File: config.mk
export PLATFORM = ihp-sg13g2
export DESIGN_NAME = commit_lockstep_scheduler_flat
export DESIGN_NICKNAME = d
export VERILOG_FILES = /design/src/rtl/commit_lockstep_scheduler_pkg.sv /design/src/rtl/commit_lockstep_scheduler_if.sv /design/src/rtl/commit_lockstep_scheduler_credit_counter.sv /design/src/rtl/commit_lockstep_scheduler.sv /design/src/flat_wrapper.sv
export SDC_FILE = /design/constraint.sdc
export NUM_CORES = 1
export LEC_CHECK = 0
export ABC_AREA = 1
export BUFFER_PORTS_ARGS = -buffer_cell sg13g2_buf_2
export CAP_MARGIN = 5
export CORE_UTILIZATION = 49
export CTS_BUF_LIST = sg13g2_buf_4 sg13g2_buf_8
export DETAILED_ROUTE_END_ITERATION = 7
export GPL_TIMING_DRIVEN = 0
export PLACE_DENSITY = 0.84
export SLEW_MARGIN = 25
export SYNTH_ARGS = -nofsm -noshare
export SYNTH_HDL_FRONTEND = slang
export SYNTH_SLANG_ARGS = --single-unit
export TNS_END_PERCENT = 10
File: constraint.sdc
create_clock -name clk -period 1.8 [get_ports clk]
set_clock_uncertainty 0.2 [all_clocks]
set_input_delay 0.18 -clock clk [delete_from_list [all_inputs] [get_ports clk]]
set_output_delay 0.18 -clock clk [all_outputs]
set_load 0.005 [all_outputs]
File: src/rtl/commit_lockstep_scheduler_pkg.sv
// commit_lockstep_scheduler_pkg: scheduler state encoding, commit limit and effective-commit helper
package commit_lockstep_scheduler_pkg;
  typedef enum logic [1:0] {IDLE = 2'd0, RUN = 2'd1, DRAIN = 2'd2, FAULT = 2'd3} sched_state_e;
  localparam logic [1:0] MAX_COMNUM = 2'd2;
  function automatic logic [1:0] eff_commit(input logic [1:0] comnum, input logic prmiss);
    return prmiss ? 2'd0 : comnum;
  endfunction
endpackage

File: src/rtl/commit_lockstep_scheduler_if.sv
// commit_lockstep_scheduler_if: OoO commit/address inputs, ISA ready inputs, step and credit outputs
//   master: drives commits, addresses and ready; observes step and credits
//   slave : the scheduler side
interface commit_lockstep_scheduler_if #(parameter int CREDIT_W = 4, parameter int ADDR_W = 32);
  logic [1:0]          ooo1_comnum_i, ooo2_comnum_i;
  logic                ooo1_prmiss_i, ooo2_prmiss_i;
  logic [ADDR_W-1:0]   ooo1_addr_i, ooo2_addr_i;
  logic                isa1_ready_i, isa2_ready_i;
  logic                isa_step_o;
  logic [CREDIT_W-1:0] credit1_o, credit2_o;
  modport master(output ooo1_comnum_i, ooo2_comnum_i, ooo1_prmiss_i, ooo2_prmiss_i, ooo1_addr_i,
                 ooo2_addr_i, isa1_ready_i, isa2_ready_i, input isa_step_o, credit1_o, credit2_o);
  modport slave(input ooo1_comnum_i, ooo2_comnum_i, ooo1_prmiss_i, ooo2_prmiss_i, ooo1_addr_i,
                ooo2_addr_i, isa1_ready_i, isa2_ready_i, output isa_step_o, credit1_o, credit2_o);
endinterface

File: src/rtl/commit_lockstep_scheduler_credit_counter.sv
// commit_lockstep_scheduler_credit_counter: saturating step-credit counter for one OoO copy
//   eff/step add and remove credit while enable; freeze holds; otherwise cleared to 0
//   credit, nonzero, sat (next value exceeded the maximum)
module commit_lockstep_scheduler_credit_counter #(parameter int CREDIT_W = 4) (
  input  logic                clk,
  input  logic                reset_x,
  input  logic [1:0]          eff,
  input  logic                step,
  input  logic                enable,
  input  logic                freeze,
  output logic [CREDIT_W-1:0] credit,
  output logic                nonzero,
  output logic                sat
);
  logic [CREDIT_W-1:0] credit_q, credit_d;
  logic [CREDIT_W+1:0] sum;
  always_comb begin
    sum      = {2'b00, credit_q} + (CREDIT_W+2)'(eff) - (CREDIT_W+2)'(step);
    sat      = enable & (|sum[CREDIT_W+1:CREDIT_W]);
    credit_d = freeze ? credit_q : !enable ? '0 : sat ? '1 : sum[CREDIT_W-1:0];
  end
  always_ff @(posedge clk or negedge reset_x)
    if (!reset_x) credit_q <= '0;
    else credit_q <= credit_d;
  assign credit  = credit_q;
  assign nonzero = |credit_q;
endmodule

File: src/rtl/commit_lockstep_scheduler.sv
// commit_lockstep_scheduler: steps both ISA copies in lockstep with OoO commits and flags divergence
//   clk, reset_x (async active-low), start_i pulse, stop_i level, bus (commits/ready/step/credits)
//   state_o, sticky deviation_o/overflow_o, drained_o pulse on leaving DRAIN for IDLE
module commit_lockstep_scheduler
  import commit_lockstep_scheduler_pkg::*;
#(
  parameter int CREDIT_W    = 4,
  parameter int ADDR_W      = 32,
  parameter int DRAIN_LIMIT = 8
) (
  input  logic       clk,
  input  logic       reset_x,
  input  logic       start_i,
  input  logic       stop_i,
  commit_lockstep_scheduler_if.slave bus,
  output logic [1:0] state_o,
  output logic       deviation_o,
  output logic       overflow_o,
  output logic       drained_o
);
  localparam int TW = $clog2(DRAIN_LIMIT + 1);
  sched_state_e state_q, state_d;
  logic deviation_q, deviation_d, overflow_q, overflow_d, drained_q, drained_d;
  logic [TW-1:0] timer_q, timer_d;
  logic [1:0] eff1, eff2;
  logic [CREDIT_W-1:0] credit1, credit2;
  logic active, step, nz1, nz2, sat1, sat2, illegal, diverge, err, timeout, done;
  always_comb begin
    eff1    = eff_commit(bus.ooo1_comnum_i, bus.ooo1_prmiss_i);
    eff2    = eff_commit(bus.ooo2_comnum_i, bus.ooo2_prmiss_i);
    active  = state_q == RUN || state_q == DRAIN;
    step    = active & nz1 & nz2 & bus.isa1_ready_i & bus.isa2_ready_i;
    illegal = (eff1 > MAX_COMNUM) | (eff2 > MAX_COMNUM);
    // address compare is meaningless while either copy is squashing its commits
    diverge = (eff1 != eff2) |
              ((bus.ooo1_addr_i != bus.ooo2_addr_i) & !bus.ooo1_prmiss_i & !bus.ooo2_prmiss_i);
    err     = active & (diverge | illegal | sat1 | sat2);
    done    = !nz1 & !nz2;
    timer_d = state_q == DRAIN ? (step ? '0 : timer_q + 1'b1) : '0;
    timeout = state_q == DRAIN & timer_d == TW'(DRAIN_LIMIT) & !done;
    deviation_d = deviation_q | (active & diverge);
    overflow_d  = overflow_q | (active & (illegal | sat1 | sat2));
    drained_d   = state_q == DRAIN & !err & !timeout & done;
    state_d = state_q;
    case (state_q)
      IDLE:    state_d = start_i ? RUN : IDLE;
      RUN:     state_d = err ? FAULT : stop_i ? DRAIN : RUN;
      DRAIN:   state_d = (err | timeout) ? FAULT : done ? IDLE : DRAIN;
      default: state_d = FAULT;
    endcase
  end
  always_ff @(posedge clk or negedge reset_x)
    if (!reset_x) begin
      state_q     <= IDLE;
      deviation_q <= 1'b0;
      overflow_q  <= 1'b0;
      drained_q   <= 1'b0;
      timer_q     <= '0;
    end else begin
      state_q     <= state_d;
      deviation_q <= deviation_d;
      overflow_q  <= overflow_d;
      drained_q   <= drained_d;
      timer_q     <= timer_d;
    end
  commit_lockstep_scheduler_credit_counter #(.CREDIT_W(CREDIT_W)) u_cnt1 (
    .clk(clk), .reset_x(reset_x), .eff(eff1), .step(step), .enable(active),
    .freeze(state_q == FAULT), .credit(credit1), .nonzero(nz1), .sat(sat1));
  commit_lockstep_scheduler_credit_counter #(.CREDIT_W(CREDIT_W)) u_cnt2 (
    .clk(clk), .reset_x(reset_x), .eff(eff2), .step(step), .enable(active),
    .freeze(state_q == FAULT), .credit(credit2), .nonzero(nz2), .sat(sat2));
  assign bus.isa_step_o = step;
  assign bus.credit1_o  = credit1;
  assign bus.credit2_o  = credit2;
  assign state_o        = state_q;
  assign deviation_o    = deviation_q;
  assign overflow_o     = overflow_q;
  assign drained_o      = drained_q;
endmodule

File: src/flat_wrapper.sv
// flat-port wrapper written by rule: the top's interface ports become plain ports
module commit_lockstep_scheduler_flat import commit_lockstep_scheduler_pkg::*;
#(
  parameter int CREDIT_W    = 4,
  parameter int ADDR_W      = 32,
  parameter int DRAIN_LIMIT = 8
)
  (clk, reset_x, start_i, stop_i, state_o, deviation_o, overflow_o, drained_o, bus_ooo1_comnum_i, bus_ooo2_comnum_i, bus_ooo1_prmiss_i, bus_ooo2_prmiss_i, bus_ooo1_addr_i, bus_ooo2_addr_i, bus_isa1_ready_i, bus_isa2_ready_i, bus_isa_step_o, bus_credit1_o, bus_credit2_o);
  commit_lockstep_scheduler_if #(.CREDIT_W(CREDIT_W), .ADDR_W(ADDR_W)) bus_i ();
  input  logic clk;
  input  logic reset_x;
  input  logic start_i;
  input  logic stop_i;
  output logic [1:0] state_o;
  output logic deviation_o;
  output logic overflow_o;
  output logic drained_o;
  input wire logic [$bits(bus_i.ooo1_comnum_i)-1:0] bus_ooo1_comnum_i;
  input wire logic [$bits(bus_i.ooo2_comnum_i)-1:0] bus_ooo2_comnum_i;
  input wire logic [$bits(bus_i.ooo1_prmiss_i)-1:0] bus_ooo1_prmiss_i;
  input wire logic [$bits(bus_i.ooo2_prmiss_i)-1:0] bus_ooo2_prmiss_i;
  input wire logic [$bits(bus_i.ooo1_addr_i)-1:0] bus_ooo1_addr_i;
  input wire logic [$bits(bus_i.ooo2_addr_i)-1:0] bus_ooo2_addr_i;
  input wire logic [$bits(bus_i.isa1_ready_i)-1:0] bus_isa1_ready_i;
  input wire logic [$bits(bus_i.isa2_ready_i)-1:0] bus_isa2_ready_i;
  output wire logic [$bits(bus_i.isa_step_o)-1:0] bus_isa_step_o;
  output wire logic [$bits(bus_i.credit1_o)-1:0] bus_credit1_o;
  output wire logic [$bits(bus_i.credit2_o)-1:0] bus_credit2_o;
  assign bus_i.ooo1_comnum_i = bus_ooo1_comnum_i;
  assign bus_i.ooo2_comnum_i = bus_ooo2_comnum_i;
  assign bus_i.ooo1_prmiss_i = bus_ooo1_prmiss_i;
  assign bus_i.ooo2_prmiss_i = bus_ooo2_prmiss_i;
  assign bus_i.ooo1_addr_i = bus_ooo1_addr_i;
  assign bus_i.ooo2_addr_i = bus_ooo2_addr_i;
  assign bus_i.isa1_ready_i = bus_isa1_ready_i;
  assign bus_i.isa2_ready_i = bus_isa2_ready_i;
  assign bus_isa_step_o = bus_i.isa_step_o;
  assign bus_credit1_o = bus_i.credit1_o;
  assign bus_credit2_o = bus_i.credit2_o;
  commit_lockstep_scheduler #(.CREDIT_W(CREDIT_W), .ADDR_W(ADDR_W), .DRAIN_LIMIT(DRAIN_LIMIT)) u_core (.clk(clk), .reset_x(reset_x), .start_i(start_i), .stop_i(stop_i), .bus(bus_i), .state_o(state_o), .deviation_o(deviation_o), .overflow_o(overflow_o), .drained_o(drained_o));
endmodule
==> impl_results.md, run 1 <==
* Status: completed
* Critical path arrival at 1.54 ns
* Row cnt at 19
* GRT overflow at 0
* Post-layout nets at 411
* Metal2 WL at 3.998 mm
* Worst slew pin tran at 0.3177 ns
* Clk slew on worst S/H paths at 0.04 ns
* CTS sink cnt at 17
* Seq/Total Area, Yosys at 30.12%
* Vias in the first global route at 1681
* Cells after Synth at 234
* Initial DRC Count at 84
* Post-Synthesis Cell Area at 2765 um2
* Routed WL per cell at 19.44 um
* Die Wd at 110.1 um
* Vias at 1640
* Total track usage at 7.565%
* Root Buffer: buf_4
* Antenna violations before repair at 0
* Worst hold-check path type: primary input to register
* Drc violations at 0
* WL final at 6.531 mm
* Placed Cells at 326
* Hold Path Depth at 4
* Core Footprint at 5343 um2
* Final ANT Viol Nets at 0
* CP Capture Type: register
* Final hold violation count at 0
* I/O pin total at 90
* Area growth from synthesis to layout at 34.45%
* Tapcells inserted at 0
* First-pass GRT wire length at 10.38 mm
* Mapped Nets at 310
* Die Ht at 110.1 um
* Fin cells at 336
* Drt first pass iters at 4
* Pwr dens at 393.1 nW/um2
* Antenna Cells at 0
* Kind of critical path: register to register
* Final Max Slew Viols at 0
* Final Wtd Congestion at 0.5330
* Die ar. at 12130 um2
* CTS tree: done
* Slew headroom at 87.33%
* Metal4 WL at 159 um
* IO buf count at 89
* Synth Register Bits at 17
* Max-fanout violation count at 0
* Htree depth at 2
* HPWL after DPL at 5.801 mm
* Leakage power at 119.2 nW
* Synth warn at 1
* Worst endpoint required time at 1.67 ns
* Syn avg cell area at 11.82 um2
* Routed Metal3 length at 2.373 mm
* Vias per cell at 4.881
* Initial Utilization at 51.75%
* Crit share post-route at 92.72%
* R2R depth at 11
* Distinct cells, synth at 21
* CP Launch Type: register
* Final worst path period need at 1.669 ns
* Tot Pwr at 1.461 mW
* Final setup fails at 0
* Pin count of the biggest net entering global routing at 9
* Max cap viols at 0
* Worst VDD drop at 3203 uV
* Critical Path Fanout Max at 8
* Share of cells above drive strength 1 at 31.85%
* Clock Path Buffers at 2
* Peak Freq at 0.5992 GHz
* TritonCTS Buffers at 5
* Final Core Density at 69.58%
* Skew-Pair Late Insertion Delay at 0.19 ns
-- where the power goes --
part	switching (mW)	internal (mW)
Combinational	0.299	0.259
Sequential	0.0578	0.648
Clock	0.0909	0.107
-- cells in the final DEF (no fill, tap or decap), types with 3 or more instances in the layout --
cell       n
xnor2_1   30
o21ai_1   12
dfrbpq_1  16
xor2_1     7
inv_1     32
nand2_1   47
a21oi_1    8
nor2b_1    6
nor3_1     4
nor2_1    47
nand3_1    6
nand2_2    4
nand2b_1   4
buf_4      5
buf_2     90
buf_1      3
-- final cells by class --
class,instances,area (um2)
inverters,29,157.9
clock buffers,5,72.58
flip-flops and latches,17,834.6
clock inverters,3,16.33
repair buffers,94,854.6
multi-input cells,188,1782
fillers,307,1626
-- metrics by stage --
| stage | TNS, ns | hold slack [ns] | cell area, um2 | worst slack, ns |
|---|---|---|---|---|
| floorplan | 0 | 0.04403 | 2765 | 0.1880 |
| global placement | -0.004578 | 0.05901 | 3573 | -0.004578 |
| detailed placement | -0.007117 | 0.06394 | 3594 | -0.007117 |
| CTS | 0 | 0.04650 | 3701 | 0.03956 |
| global route | -0.003425 | 0.05892 | 3718 | -0.003425 |
| finish | 0 | 0.04375 | 3718 | 0.1310 |
-- kinds of logic (layout without fill, tap and decap cells) --
| kind of cell | count (synthesis) | count (layout) | synth area share, % |
|---|---|---|---|
| AND/OR/NAND/NOR | 126 | 126 | 35.83 |
| XOR/XNOR | 37 | 37 | 19.42 |
| buffers and inverters | 29 | 131 | 5.709 |
| AO/OA/AOI/OAI | 25 | 25 | 8.923 |
| flip-flops | 17 | 17 | 30.12 |
-- flip-flops by register name (all words and copies together) (netlist names) --
signal / count
u_core.deviation_o: 1
u_core.drained_o: 1
u_core.overflow_o: 1
u_core.state_o: 2
u_core.timer_q: 4
u_core.u_cnt1.credit: 4
u_core.u_cnt2.credit: 4
-- routing by layer --
| metal | GRT usage, % | part of all wire [%] |
|---|---|---|
| Metal2 | 21.42 | 61 |
| Metal3 | 10.33 | 36 |
| Metal4 | 0 | 2.4 |
| Metal5 | 0 | 0 |
-- synthesized netlist by cell type --
| library cell | count | area, um2 |
|---|---|---|
| nand2_1 | 47 | 341.1 |
| nor2_1 | 47 | 341.1 |
| xnor2_1 | 30 | 435.5 |
| inv_1 | 29 | 157.9 |
| dfrbpq_1 | 17 | 832.8 |
| o21ai_1 | 12 | 108.9 |
| a21oi_1 | 8 | 72.58 |
| xor2_1 | 7 | 101.6 |
| nand3_1 | 6 | 54.43 |
| nor2b_1 | 6 | 54.43 |
| nor3_1 | 5 | 45.36 |
| nand2_2 | 4 | 43.55 |
| nand2b_1 | 4 | 36.29 |
| a21o_1 | 2 | 25.40 |
| a21oi_2 | 2 | 29.03 |
| and2_1 | 2 | 18.14 |
| nor2_2 | 2 | 21.77 |
| a22oi_1 | 1 | 10.85 |
| nand2b_2 | 1 | 14.52 |
| or2_1 | 1 | 9.072 |
| or2_2 | 1 | 10.89 |
-- worst max-delay path: stages, from the launching register on --
cell	delay [ns]
dfrbpq_1	0.23
xor2_1	0.16
buf_2	0.16
nand2b_2	0.08
nor2_2	0.14
nand2_2	0.09
nor2_2	0.11
a21oi_2	0.08
a21oi_2	0.11
nand3_1	0.10
nand2_1	0.05
nand2_1	0.05
-- timing repair --
item / in CTS / in global routing
pin swaps: 0 / 1
gates resized for setup: 1 / 2
hold buffers: 1 / 0
setup buffers: 0 / 1
endpoints found under the hold margin: 2 / 0
endpoints found under the setup margin: 1 / 3
-- worst paths after layout --
| kind | endpoint | slack (ns) | startpoint |
|---|---|---|---|
| max | u_core.state_o[0]$_DFF_PN0_ | 0.13 | u_core.state_o[0]$_DFF_PN0_ |
| min | u_core.state_o[0]$_DFF_PN0_ | 0.04 | stop_i |
| max reg2reg | u_core.state_o[0]$_DFF_PN0_ | 0.13 | u_core.state_o[0]$_DFF_PN0_ |
| min reg2reg | u_core.timer_q[0]$_DFF_PN0_ | 0.07 | u_core.timer_q[0]$_DFF_PN0_ |
| max in group asynchronous | u_core.u_cnt2.credit[1]$_DFFE_PN0N_ | 0.52 | reset_x |
| min in group asynchronous | u_core.timer_q[3]$_DFF_PN0_ | 0.34 | reset_x |
(Power assumes the default switching activity.)
==> run 2, diff against run 1 <==
CORE_UTILIZATION = 50   (was 49)
GPL_TIMING_DRIVEN = unset   (was 0)
SYNTH_HIERARCHICAL = 1   (was unset)
clock period = 1.9 ns   (was 1.8 ns; I/O delays follow)
==> run 2 against run 1 <==
Effect of this change:
- sequential cell count unchanged
- hold slack better by 0.0046 ns
- final area up 10%
- clock power down 6%
- area after synthesis up 6.8%
- sequential share of layout area down 2.0 points
- setup slack worse by 0.086 ns
- synthesized cell count up 6.0%
- register-to-register slack worse by 0.09 ns
==> impl_results.md, run 2 <==
* Synth top area cells: dfrbpq_1 (28%), xnor2_1 (20%), nand2_1 (15%), nor2_1 (10%), inv_1 (4.4%)
* Vias per cell at 4.773
* Critical path arrival at 1.73 ns
* Kind of critical path: register to register
* Hold Slack at 0.04836 ns
* Tapcells inserted at 0
* Post-layout nets at 449
* Drt first pass iters at 4
* I/O pin total at 90
* Routed WL per cell at 18.59 um
* CTS tree: done
* Distinct cells, synth at 20
* Worst VDD drop at 5639 uV
* Primary FF master, synth: dfrbpq_1
* Pin count of the biggest net entering global routing at 9
* Area growth from synthesis to layout at 38.76%
* CP Capture Type: register
* Most frequent cells in the layout: buf_2 (89), nand2_1 (60), xnor2_1 (40), nor2_1 (37), buf_1 (28)
* Initial Utilization at 53.89%
* Worst slew pin tran at 0.2107 ns
* Root Buffer: buf_4
* Clk slew on worst S/H paths at 0.04 ns
* First-pass GRT wire length at 11.01 mm
* Leakage power at 110.7 nW
* Clock Path Buffers at 2
* Worst endpoint required time at 1.77 ns
* Peak Freq at 0.5391 GHz
* Share of the synthesized area in the top cell type at 28.20%
* Die Wd at 111.9 um
* Row cnt at 19
* Post-Synthesis Cell Area at 2954 um2
* TritonCTS Buffers at 5
* Fillers at 267
* Antenna Cells at 0
* RSZ-0062 raised after global routing: yes
* Final ANT Viol Nets at 0
* Final Max Slew Viols at 0
* HPWL after DPL at 6.092 mm
* Die Ht at 111.9 um
* Final Wtd Congestion at 0.4598
* Htree depth at 2
* Vias in the first global route at 1807
* Multi-input gate area at 1965 um2
* Status: completed
* Synth top cells by count: nand2_1 (62), nor2_1 (41), xnor2_1 (40)
* Synth warn at 6
* WL final at 6.953 mm
* Core Footprint at 5481 um2
* Synth Register Bits at 17
* Most common cell after layout, fill and taps aside: buf_2
* Critical Path Fanout Max at 5
* Die ar. at 12510 um2
* Seq. cell area at 838.3 um2
* Drc violations at 0
* Final setup fails at 0
* Vias at 1785
* Final hold violation count at 0
* Max cap viols at 0
* Antenna violations before repair at 0
* Mapped Nets at 324
* CP Launch Type: register
* GRT overflow at 0
* Total track usage at 7.759%
* Synth area leader: dfrbpq_1
* Count leader, synth: nand2_1
* Final Core Density at 74.78%
* IO buf count at 89
* Final worst path period need at 1.855 ns
* Initial DRC Count at 97
* Seq/Total Area, Yosys at 28.20%
* Share of cells above drive strength 1 at 31.82%
* Syn avg cell area at 11.91 um2
* Worst hold-check path type: primary input to register
* Max-fanout violation count at 0
* Crit share post-route at 97.62%
* CTS sink cnt at 17
* Pwr dens at 426.9 nW/um2
* Cells after Synth at 248
* Skew-Pair Late Insertion Delay at 0.18 ns
* Slew headroom at 91.60%
-- run 2: cell count changes after synthesis, moves of 3 or more --
cell,before,now
inv_4,0,3
o21ai_1,12,2
xnor2_1,30,40
nand3_1,6,11
a22oi_1,1,7
nand2_1,47,62
nor2_1,47,41
inv_1,29,24
-- run 2: per-stage QoR --
step | cell area [um2] | setup TNS (ns) | worst slack (ns) | total power, mW | std cells
2_1_floorplan | 2957 | 0 | 0.006789 | 1.209 | 248
3_3_place_gp | 3925 | 0 | 0.07070 | 1.506 | 359
3_5_place_dp | 3925 | -0.02856 | -0.02436 | 1.516 | 359
4_1_cts | 4052 | 0 | 0.00007816 | 1.720 | 371
5_1_grt | 4099 | -0.2676 | -0.1088 | 1.898 | 374
6_report | 4099 | 0 | 0.04521 | 1.750 | 374
-- run 2: critical path: stages (launching register included) --
cell	delay [ns]
dfrbpq_1	0.19
nor2_2	0.04
nand3_1	0.06
nand4_1	0.16
nor2_2	0.18
nand2_2	0.09
inv_1	0.05
nand2_1	0.07
a21oi_2	0.10
nand2_1	0.06
nand3_1	0.06
inv_1	0.04
nor2_2	0.05
nand3_1	0.10
nand2_2	0.07
nand3_1	0.11
nand2_1	0.07
nand2_1	0.05
-- run 2: kinds of logic (layout without fill, tap and decap cells) --
| group | Yosys count | in the layout | share of synthesized area (%) |
|---|---|---|---|
| buffers and inverters | 29 | 155 | 6.020 |
| AND/OR/NAND/NOR | 138 | 138 | 36.74 |
| flip-flops | 17 | 17 | 28.20 |
| XOR/XNOR | 46 | 46 | 22.61 |
| AO/OA/AOI/OAI | 18 | 18 | 6.441 |
-- run 2: repair_timing --
action,4_1_cts,5_1_grt
setup buffers,3,3
endpoints found under the hold margin,1,0
setup endpoints to repair,3,5
gates resized for setup,0,9
pin swaps,5,15
hold buffers,1,0
-- run 2: worst paths after layout --
check,startpoint,to,slack [ns],cells past startpoint
max,u_core/u_cnt1/credit[2]$_DFFE_PN0N_,u_core/state_o[0]$_DFF_PN0_,0.05,17
min,stop_i,u_core/state_o[0]$_DFF_PN0_,0.05,4
max reg2reg,u_core/u_cnt1/credit[2]$_DFFE_PN0N_,u_core/state_o[0]$_DFF_PN0_,0.05,17
min reg2reg,u_core/timer_q[0]$_DFF_PN0_,u_core/timer_q[0]$_DFF_PN0_,0.07,1
max in group asynchronous,reset_x,u_core/timer_q[0]$_DFF_PN0_,0.89,3
min in group asynchronous,reset_x,u_core/drained_o$_DFF_PN0_,0.34,2
-- run 2: power breakdown --
part	switching, mW	total [mW]	internal [mW]
Sequential	0.0416	0.676	0.634
Combinational	0.479	0.889	0.410
Clock	0.0844	0.186	0.101
-- run 2: layout make-up --
cell class | instances | share of cell area, %
Multi-Input combinational cell | 202 | 47.94
Clock inverter | 3 | 0.3984
Sequential cell | 17 | 20.45
Clock buffer | 5 | 1.771
Inverter | 29 | 4.382
Timing Repair Buffer | 118 | 25.06
-- run 2: layer usage --
layer	track usage, %	routed length (um)	vias to the layer above
Metal1	-	-	1026
Metal2	23.31	4568	733
Metal3	9.536	2271	26
Metal4	0	114	0
Metal5	0	0	-
